<file path="src/rtl/mailbox_reg_arbiter.sv">
// Round-robin arbiter sharing one register-interface slave between NumReq masters.
// Optional BUSY watchdog enabled by defining MAILBOX_ARB_TIMEOUT_EN.

package mailbox_reg_arbiter_pkg;
  typedef struct packed {
    logic [31:0] addr;
    logic        write;
    logic [31:0] wdata;
    logic [3:0]  wstrb;
    logic        valid;
  } reg_req_t;

  typedef struct packed {
    logic [31:0] rdata;
    logic        error;
    logic        ready;
  } reg_rsp_t;
endpackage

module mailbox_reg_arbiter #(
  parameter int unsigned NumReq        = 2,
  parameter int unsigned TimeoutCycles = 256,
  parameter type reg_req_t = mailbox_reg_arbiter_pkg::reg_req_t,
  parameter type reg_rsp_t = mailbox_reg_arbiter_pkg::reg_rsp_t,
  localparam int unsigned IdxW = (NumReq > 1) ? $clog2(NumReq) : 1
) (
  input  logic            clk_i,
  input  logic            rst_ni,
  input  reg_req_t        reg_req_i [NumReq],
  output reg_rsp_t        reg_rsp_o [NumReq],
  output reg_req_t        reg_req_o,
  input  reg_rsp_t        reg_rsp_i,
  output logic [IdxW-1:0] gnt_idx_o,
  output logic            busy_o
);

  typedef enum logic {IDLE, BUSY} state_t;

  state_t          state_reg, state_next;
  logic [IdxW-1:0] gnt_idx_reg, gnt_idx_next;
  logic [IdxW-1:0] rr_ptr_reg, rr_ptr_next;
  logic [IdxW-1:0] sel_idx, cand_idx, gnt_inc;
  logic            sel_found;
  logic            busy, complete, timeout;
  reg_req_t        gnt_req;
  reg_rsp_t        gnt_rsp;

  assign busy     = (state_reg == BUSY);
  assign gnt_req  = reg_req_i[gnt_idx_reg];
  assign complete = busy && gnt_req.valid && reg_rsp_i.ready;
  assign gnt_inc  = (gnt_idx_reg == IdxW'(NumReq - 1)) ? '0 : gnt_idx_reg + 1'b1;

`ifdef MAILBOX_ARB_TIMEOUT_EN
  localparam int unsigned CntW = $clog2(TimeoutCycles + 1);
  logic [CntW-1:0] tmo_cnt_reg, tmo_cnt_next;

  // A same-cycle completion wins; a dropped valid is an abort, not a timeout.
  assign timeout = busy && gnt_req.valid && !reg_rsp_i.ready &&
                   (tmo_cnt_reg == CntW'(TimeoutCycles));

  always_comb begin
    tmo_cnt_next = '0;
    if (busy) tmo_cnt_next = tmo_cnt_reg + 1'b1;
  end

  always_ff @(posedge clk_i or negedge rst_ni) begin
    if (!rst_ni) tmo_cnt_reg <= '0;
    else         tmo_cnt_reg <= tmo_cnt_next;
  end
`else
  logic unused_tmo_cfg;
  assign timeout        = 1'b0;
  assign unused_tmo_cfg = |TimeoutCycles;
`endif

  // First valid requester scanning upward from rr_ptr, wrapping at NumReq.
  always_comb begin
    sel_found = 1'b0;
    sel_idx   = '0;
    cand_idx  = '0;
    for (int unsigned off = 0; off < NumReq; off++) begin
      cand_idx = IdxW'((32'(rr_ptr_reg) + off) % NumReq);
      if (!sel_found && reg_req_i[cand_idx].valid) begin
        sel_found = 1'b1;
        sel_idx   = cand_idx;
      end
    end
  end

  always_comb begin
    state_next   = state_reg;
    gnt_idx_next = gnt_idx_reg;
    rr_ptr_next  = rr_ptr_reg;
    case (state_reg)
      IDLE: begin
        if (sel_found) begin
          gnt_idx_next = sel_idx;
          state_next   = BUSY;
        end
      end
      BUSY: begin
        if (complete || timeout) begin
          rr_ptr_next = gnt_inc;
          state_next  = IDLE;
        end else if (!gnt_req.valid) begin
          state_next = IDLE;
        end
      end
      default: state_next = IDLE;
    endcase
  end

  // Slave response only reaches the master while its request is still valid.
  always_comb begin
    reg_req_o = '0;
    gnt_rsp   = '0;
    if (busy) begin
      reg_req_o = gnt_req;
      if (gnt_req.valid) gnt_rsp = reg_rsp_i;
      if (timeout) begin
        reg_req_o.valid = 1'b0;
        gnt_rsp         = '0;
        gnt_rsp.ready   = 1'b1;
        gnt_rsp.error   = 1'b1;
      end
    end
  end

  genvar gi;
  generate
    for (gi = 0; gi < NumReq; gi++) begin : g_rsp
      assign reg_rsp_o[gi] = (busy && (gnt_idx_reg == IdxW'(gi))) ? gnt_rsp : '0;
    end
  endgenerate

  assign busy_o    = busy;
  assign gnt_idx_o = gnt_idx_reg;

  always_ff @(posedge clk_i or negedge rst_ni) begin
    if (!rst_ni) begin
      state_reg   <= IDLE;
      gnt_idx_reg <= '0;
      rr_ptr_reg  <= '0;
    end else begin
      state_reg   <= state_next;
      gnt_idx_reg <= gnt_idx_next;
      rr_ptr_reg  <= rr_ptr_next;
    end
  end

endmodule

</file>
<file path="config.mk">
export PLATFORM = ihp-sg13g2
export DESIGN_NAME = mailbox_reg_arbiter
export DESIGN_NICKNAME = d
export VERILOG_FILES = /design/src/rtl/mailbox_reg_arbiter.sv
export SDC_FILE = /design/constraint.sdc
export NUM_CORES = 1
export LEC_CHECK = 0
export BUFFER_PORTS_ARGS = -buffer_cell sg13g2_buf_2
export CORE_ASPECT_RATIO = 0.7
export CORE_MARGIN = 22
export CORE_UTILIZATION = 32
export DETAILED_ROUTE_END_ITERATION = 8
export HOLD_SLACK_MARGIN = 0.15
export PLACE_DENSITY = 0.89
export SYNTH_ARGS = -nofsm -noshare
export SYNTH_HDL_FRONTEND = slang
export SYNTH_SLANG_ARGS = --single-unit
</file>
<file path="constraint.sdc">
create_clock -name clk_i -period 0.9 [get_ports clk_i]
set_input_delay 0.045 -clock clk_i [delete_from_list [all_inputs] [get_ports clk_i]]
set_output_delay 0.045 -clock clk_i [all_outputs]
set_load 0.01 [all_outputs]
</file>
==> results of run 1 <==
==> per-layer routing <==
metal   GRT usage [%]  vias to the layer above  wire (µm)
Metal1              -                     1784          -
Metal2           35.0                     1745      12000
Metal3           18.5                      129       8520
Metal4          0.138                        2        759
Metal5              0                        -         13
==> report_power, final <==
| part | switching [mW] | internal (mW) | total [mW] |
|---|---|---|---|
| Clock | 0.0491 | 0.124 | 0.173 |
| Sequential | 0.0579 | 0.272 | 0.330 |
| Combinational | 3.27 | 4.77 | 8.04 |
| Total | 3.38 | 5.17 | 8.54 |
==> stage by stage <==
step	util, %	hold WS (ps)	area, µm²
2_1_floorplan	-	127	2990
3_3_place_gp	66.7	230	6100
3_5_place_dp	66.9	236	6120
4_1_cts	79.2	161	7240
5_1_grt	86.5	232	7910
6_report	86.5	215	7910
==> final cells by class <==
class	count	share of cell area, %
repair buffers	399	61.1
clock inverters	1	0.0688
multi-input cells	290	36.1
inverters	3	0.275
clock buffers	3	0.551
flip-flops and latches	3	1.90
==> timing repair <==
action                                  CTS  global route
endpoints found under the setup margin  137           138
resized for setup                       116            81
pin swaps                                68            43
setup buffers                            10            13
hold buffers                              5             0
endpoints found under the hold margin     6             0
gates cloned                              0             0
==> worst paths after layout <==
path / start / endpoint / slack (ps) / cells after the start
worst min register to register: rr_ptr_reg / rr_ptr_reg / 320 / 2
worst max register to register: gnt_idx_o / busy_o / 110 / 6
min in group asynchronous: rst_ni / gnt_idx_o / 450 / 2
worst max-delay path: gnt_idx_o / reg_rsp_o[33] / -90 / 4
worst min-delay path: reg_req_i[0] / rr_ptr_reg / 210 / 4
max in group asynchronous: rst_ni / busy_o / 430 / 2
==> cell usage in the layout, fill, tap and decap left out, types with 3 or more instances in the layout <==
cell type      instances
buf_1                 16
nand2_1               52
dlygate4sd3_1          5
a21oi_1               23
buf_16                22
nand2b_1              69
a21oi_2               49
buf_8                 26
buf_2                325
buf_4                  8
inv_1                  3
and2_1                68
nand2_2               18
==> Yosys cell counts <==
| library cell | instances |
|---|---|
| inv_4 | 1 |
| nand2_1 | 70 |
| and3_1 | 1 |
| nand2b_1 | 70 |
| o21ai_1 | 2 |
| dfrbpq_1 | 3 |
| a21oi_1 | 72 |
| nor2b_1 | 1 |
| buf_8 | 4 |
| inv_1 | 2 |
| buf_2 | 12 |
| buf_1 | 14 |
| nor2_1 | 2 |
| a22oi_1 | 1 |
| nor3_2 | 1 |
| and2_1 | 68 |
| nand3_1 | 2 |
==> worst reg2reg max path, stage delays in order, from the launching register on <==
cell	delay, ps
dfrbpq_2	220
buf_8	110
buf_8	80
nor2b_2	50
a21oi_2	40
buf_1	80
o21ai_1	80
==> kinds of logic (layout without fill, tap and decap cells) <==
logic type             Yosys count  count (layout)  synth area share (%)
buffers and inverters           33             406                  10.9
AOI/OAI and AO/OA               75              75                  22.8
and+or+nand+nor                215             215                  61.3
DFF                              3               3                  4.92
==> impl_metrics.toml, run 1 <==
[layout]
area_growth_pct = 165
drive_above_1_share_pct = 65.2
fin_cells = 699
fin_nets = 876
final-seq-area_um2 = 151
antennaDiodeCount = 0
multiInputGateArea_um2 = 2860
n_fill_cell = 339

[drt]
via_count = 3660
drt-initial-drc-count = 172
avgRoutedWirePerCell_um = 30.5
drtPass1Iterations = 6
antenna_left = 0
drc = 0
drt-total-wl_um = 21300
avgViaCountPerCell = 5.24

[setup_path]
criticalPathCategory = "flop to primary output"
crit_top_cell = "buf_2"
crit_chain = "and3_2 -> buf_2 -> and2_1 -> buf_2"
end_kind = "primary output"
cp-start-kind = "flop"
crit_slowest_cell = "dfrbpq_2"
crit_required_ps = 850
critical-path-top-delay-family = "simple AND/OR/NAND/NOR gates"
path_buf_inv = 2
max_stage_delay_ps = 230
path_max_fanout = 8
cp.arrival_ps = 950

[floorplan]
nWellTaps = 0
die_h_um = 125
io-pin-count = 316
rows = 21
die-area_um2 = 19900
initial_core_util_pct = 32.7
die_x_um = 159
core_um2 = 9140

[min_path]
hp-class = "input port to flop"

[grt]
overflow = 0
grt_pass1_wl_um = 28100
grt_usage_pct = 12.9
first_global_vias = 3364
antenna_found_initial = 0
grt_max_degree = 9

[placement]
dpl.hpwl_um = 16900
portBuffers = 315
pre_cts_slack_ps = -67.7
gp_congestion = 0.657
placed_cells = 671

[logic_synthesis]
yosysWarnings = 1
avgSynthCellArea_um2 = 9.16
ys_ff_latch = 3
synth_top_area_share_pct = 21.9
synth_nets = 502
yosysTopAreaCell = "a21oi_1"
synthTopCellsByArea = "a21oi_1 22%, nand2b_1 21%, and2_1 21%"
synth.distinct_cells = 17
synth_area_um2 = 2990
synthCells = 326
ys_seq_area_share_pct = 4.92

[sta]
finalCriticalPeriod_ps = 991
rsz0062_at_grt = "yes"
fmax_mhz = 1010
fin_skew_ps = 0.316
drv_slew = 0
final.period_utilization_pct = 110
tightest_slew_ps = 160
drv_fanout = 0
fin_tns_setup_ps = -6290
relSlewSlack_pct = 93.6
setup_ws_ps = -90.7
hold_viol = 0
setup_viol = 119

[pwr]
power.density_nw_per_um2 = 1080
p_leak_nw = 189
ir_drop_v = 0.0142
total_power_mw = 8.54

[cts]
cts_tree = "done"
cts.sinks = 3
htree_levels = 1
cts-buffers-inserted = 3
cts-root-buf = "buf_4"
clkTransAtPathRegs_ps = 30
clk_path_buf_depth = 2
clock_latency_ps = 150

[outcome]
status = "complete, but fails checks"
violations = "negative setup slack"

[run]
maxCapViolCount = 0
(Power assumes the default switching activity.)
==> run 2, diff against run 1 <==
- clock period: 0.9 -> 1 ns (I/O delays scaled with it)
==> run 2 against run 1 <==
The run still ends with negative setup slack unresolved. Count of clock-buffer cells in the layout unchanged. Via count decreased by 3.7%. Worst hold slack got worse by 31 ps. Worst setup slack better by 59 ps. Sequential cell count unchanged. Sequential share of layout area rose by 0.22 points. Cell count is 2.1% lower. Routed wire length fell by 5.5%. Sequential power shrank 11%. Combinational power shrank 29%. Critical path depth grew 3. First-iteration DRC count is 12% higher. Largest power group unchanged.
==> impl_metrics.toml, run 2 (synthesis results as in run 1) <==
[outcome]
status = "complete, but fails checks"
violations = "negative setup slack"

[floorplan]
die_h_um = 125
rows = 21
die-area_um2 = 19900
initial_core_util_pct = 32.7
core_um2 = 9140
die_x_um = 159
nWellTaps = 0
io-pin-count = 316

[grt]
first_global_vias = 3260
antenna_found_initial = 0
grt_pass1_wl_um = 26000
overflow = 0
grt_max_degree = 9
grt_usage_pct = 11.8

[min_path]
hold_path_end = "busy_o"
hold_depth = 3
hp-class = "input port to flop"
min_from = "reg_req_i[0]"

[cts]
cts-root-buf = "buf_4"
cts.sinks = 3
clk_path_buf_depth = 2
cts-buffers-inserted = 3
clkTransAtPathRegs_ps = 30
cts_tree = "done"
clock_latency_ps = 150
htree_levels = 1

[setup_path]
r2r-start = "gnt_idx_o"
crit_start = "gnt_idx_o"
r2r_cells = 5
crit_required_ps = 950
path_max_fanout = 8
rrSetupSlack_ps = 260
cp.arrival_ps = 980
criticalPathCategory = "flop to primary output"
end_kind = "primary output"
r2r_end = "busy_o"
cp-start-kind = "flop"

[drt]
antenna_left = 0
drt-initial-drc-count = 193
drc = 0
drtPass1Iterations = 4
via_count = 3525
avgRoutedWirePerCell_um = 29.5
avgViaCountPerCell = 5.15
drt-total-wl_um = 20200

[placement]
portBuffers = 315
placed_cells = 664
dpl.hpwl_um = 16800
gp_congestion = 0.647

[sta]
relSlewSlack_pct = 92.5
fin_skew_ps = 3.68
fin_tns_setup_ps = -236
setup_viol = 27
hold_viol = 0
rsz0062_at_grt = "yes"
final.period_utilization_pct = 103
tightest_slew_ps = 189
drv_slew = 0
finalCriticalPeriod_ps = 1030
setup_ws_ps = -31.9
fmax_mhz = 969
drv_fanout = 0

[pwr]
p_clk_share_pct = 2.5
p_leak_nw = 209
ir_drop_v = 0.0227
switchingPower_mw = 2.58
power.density_nw_per_um2 = 868
netSwitchingFraction_pct = 41.9
p_int_mw = 3.58
comb_power_share_pct = 92.7
power_frac_seq_pct = 4.8

[layout]
final_common_cell = "buf_2"
fin_cells = 684
drive_above_1_share_pct = 57.9
fin_util_pct = 77.6
layout_common_cells = "323 x buf_2, 69 x nand2b_1, 68 x and2_1, 65 x nand2_1, 58 x a21oi_1"
antennaDiodeCount = 0
fin_nets = 861
area_growth_pct = 138

[run]
maxCapViolCount = 0
## run 2: changes by cell type in the layout (fill, tap and decap cells not counted), moves of 2 or more
cell,change
a21oi_2,-35
buf_2,-2
a21oi_1,+35
buf_1,-5
nand2_1,+13
buf_8,+4
buf_16,-14
nand2_2,-13
buf_4,+2
## run 2: critical path, cell delays in order, from the launching register on
cell and delay, ps:
dfrbpq_2 220, buf_8 110, buf_16 80, buf_16 70, buf_16 70, nand2b_1 90, a21oi_1 90, buf_2 110
## run 2: power by group through the flow
stage | logic, mW | registers, mW | clock network (mW)
2_1_floorplan | 2.25 | 0.276 | 0
4_1_cts | 4.51 | 0.287 | 0.159
3_3_place_gp | 4.00 | 0.276 | 0
6_report | 5.71 | 0.294 | 0.156
3_5_place_dp | 4.13 | 0.282 | 0
5_1_grt | 6.03 | 0.298 | 0.167
## run 2: metal layers
metal	vias up	wire length, µm	GRT usage, %
Metal1	1749	-	-
Metal3	85	8150	17.7
Metal4	0	493	0.138
Metal5	-	0	0
Metal2	1691	11500	31.2
## run 2: worst max path at each step
| stage | to | depth (start not counted) | slack [ps] |
|---|---|---|---|
| 3_3_place_gp | reg_req_o[20] | 6 | 70 |
| 5_1_grt | reg_rsp_o[43] | 6 | -70 |
| 4_1_cts | reg_req_o[11] | 6 | -20 |
| 6_report | reg_req_o[51] | 7 | -30 |
| 2_1_floorplan | reg_rsp_o[37] | 4 | 160 |
| 3_5_place_dp | reg_rsp_o[28] | 5 | -80 |
## run 2: final cells by class
| type | count | area, µm² |
|---|---|---|
| clock buffer | 3 | 43.5 |
| sequential | 3 | 151 |
| multi-input combinational | 290 | 2610 |
| inverter | 3 | 21.8 |
| clock inverter | 1 | 5.44 |
| timing repair buffer | 384 | 4260 |
| fill | 445 | 2050 |
## run 2: metrics by stage
| step | instance area (µm²) | worst slack, ps | hold WS [ps] | power (mW) |
|---|---|---|---|---|
| 4_1_cts | 6370 | -16.3 | 181 | 4.95 |
| 6_report | 7100 | -31.9 | 183 | 6.16 |
| 3_5_place_dp | 6010 | -76.1 | 238 | 4.41 |
| 2_1_floorplan | 2990 | 161 | 132 | 2.53 |
| 5_1_grt | 7100 | -72.6 | 200 | 6.50 |
| 3_3_place_gp | 5990 | 73.4 | 234 | 4.28 |
## run 2: timing repair
item | 4_1_cts | 5_1_grt
endpoints found under the setup margin | 121 | 121
endpoints found under the hold margin | 6 | 0
hold buffers | 5 | 0
pin swaps | 5 | 46
setup buffers | 6 | 6
gates resized for setup | 43 | 79
==> run 3, diff against run 2 <==
- CORE_ASPECT_RATIO: 0.7 -> 0.5
==> run 3 against run 2 <==
Worst hold slack lost 3.0 ps. Largest cell class unchanged. Core utilization grew 1.1 points. The flow still finishes with violations (negative setup slack). Critical endpoint is now reg_rsp_o[60]. Worst setup slack lost 0.57 ps. Largest power group unchanged.
==> impl_metrics.toml, run 3 (synthesis results as in run 1) <==
[layout]
final_common_cell = "buf_2"
area_growth_pct = 131
layout_common_cells = "324 x buf_2, 69 x nand2b_1, 66 x and2_1, 65 x nand2_1, 49 x a21oi_1"
n_fill_cell = 425
antennaDiodeCount = 0
fin_nets = 855
drive_above_1_share_pct = 58.7

[setup_path]
end_kind = "primary output"
cp-start-kind = "flop"
critical-path-top-delay-family = "buffers and inverters"
crit_top_cell = "buf_2"
criticalPathCategory = "flop to primary output"
max_stage_delay_ps = 210
r2r-start = "gnt_idx_o"
crit_chain = "inv_4 -> nor3_2 -> buf_2 -> buf_2 -> and2_1 -> buf_2"
r2r_cells = 5
path_max_fanout = 6
rrSetupSlack_ps = 170
cp.arrival_ps = 980
path_buf_inv = 4
crit_required_ps = 950
crit_slowest_cell = "dfrbpq_2"
r2r_end = "busy_o"

[floorplan]
die_x_um = 181
initial_core_util_pct = 34.1
core_um2 = 8760
die-area_um2 = 20300
die_h_um = 112
nWellTaps = 0
io-pin-count = 316
rows = 17

[cts]
cts-root-buf = "buf_4"
cts-buffers-inserted = 3
clock_latency_ps = 160
clk_path_buf_depth = 2
cts_tree = "done"
clkTransAtPathRegs_ps = 30
htree_levels = 1
cts.sinks = 3

[placement]
gp_congestion = 0.558
dpl.hpwl_um = 18100
portBuffers = 315
pre_cts_slack_ps = 41.1

[pwr]
power_frac_seq_pct = 5.0
p_clk_share_pct = 2.8
ir_drop_v = 0.0205
power.density_nw_per_um2 = 855
netSwitchingFraction_pct = 44.0
switchingPower_mw = 2.60
p_int_mw = 3.30
p_leak_nw = 192
comb_power_share_pct = 92.2

[outcome]
status = "complete, but fails checks"
violations = "negative setup slack"

[grt]
overflow = 0
grt_max_degree = 9
first_global_vias = 3214
grt_pass1_wl_um = 27200
grt_usage_pct = 12.5
antenna_found_initial = 0

[sta]
final.period_utilization_pct = 103
rsz0062_at_grt = "yes"
relSlewSlack_pct = 92.8
setup_viol = 23
drv_fanout = 0
fin_skew_ps = 0.770
drv_slew = 0
tightest_slew_ps = 179
setup_ws_ps = -32.5
fmax_mhz = 969
finalCriticalPeriod_ps = 1030
whs_ps = 180
hold_viol = 0

[drt]
antenna_left = 0
drc = 0
drt-total-wl_um = 21700
via_count = 3665
drtPass1Iterations = 5
avgViaCountPerCell = 5.41
drt-initial-drc-count = 294
avgRoutedWirePerCell_um = 32.0

[min_path]
min_from = "reg_req_i[0]"
hp-class = "input port to flop"
hold_depth = 3
hold_path_end = "busy_o"

[run]
maxCapViolCount = 0
==> run 3: cell type report <==
type | instances | area (µm²) | area share [%]
clock inverter | 1 | 5.44 | 0.0789
timing repair buffer | 378 | 4010 | 58.1
sequential | 3 | 151 | 2.18
inverter | 3 | 21.8 | 0.316
multi-input combinational | 290 | 2670 | 38.7
clock buffer | 3 | 43.5 | 0.632
==> run 3: metal layers <==
layer / part of all wire (%) / GRT usage, % / wire [µm] / vias up
Metal4: 8.5 / 0.252 / 1840 / 0
Metal2: 64 / 40.5 / 13900 / 1687
Metal5: 0 / 0 / 0 / -
Metal1: - / - / - / 1739
Metal3: 28 / 13.2 / 5970 / 239
==> run 3: worst max path at each step <==
stage	depth (start not counted)	end	slack (ps)	from
floorplan	4	reg_rsp_o[37]	160	busy_o
global placement	6	reg_req_o[64]	80	gnt_idx_o
finish	6	reg_rsp_o[60]	-30	busy_o
detailed placement	6	reg_req_o[50]	40	gnt_idx_o
CTS	6	reg_req_o[33]	-20	gnt_idx_o
global route	4	reg_rsp_o[5]	-60	gnt_idx_o
==> run 3: repair_timing <==
item / 4_1_cts / 5_1_grt
setup buffers: 3 / 3
pin swaps: 1 / 60
gates resized for setup: 22 / 94
gates cloned: 0 / 0
hold buffers: 5 / 0
hold endpoints to repair: 6 / 0
endpoints found under the setup margin: 120 / 116
==> run 3: metrics by stage <==
stage	power, mW	cell area [µm²]	util, %	cells	setup TNS [ps]
finish	5.90	6890	78.7	678	-288
global route	6.25	6890	78.7	678	-2070
CTS	4.73	6190	70.6	675	-167
detailed placement	4.43	5970	68.1	663	0
global placement	4.34	5970	68.1	663	0
floorplan	2.53	2990	-	326	0
==> run 3: power groups by stage <==
stage | logic [mW] | clock network [mW] | registers [mW]
floorplan | 2.25 | 0 | 0.276
global placement | 4.07 | 0 | 0.270
detailed placement | 4.15 | 0 | 0.275
CTS | 4.30 | 0.155 | 0.282
global route | 5.78 | 0.171 | 0.296
finish | 5.44 | 0.165 | 0.295
==> run 3: tightest hold or removal path, delay by kind of cell <==
family,cells,cell delay (ps)
buf+inv,1,80
compound gates,2,170
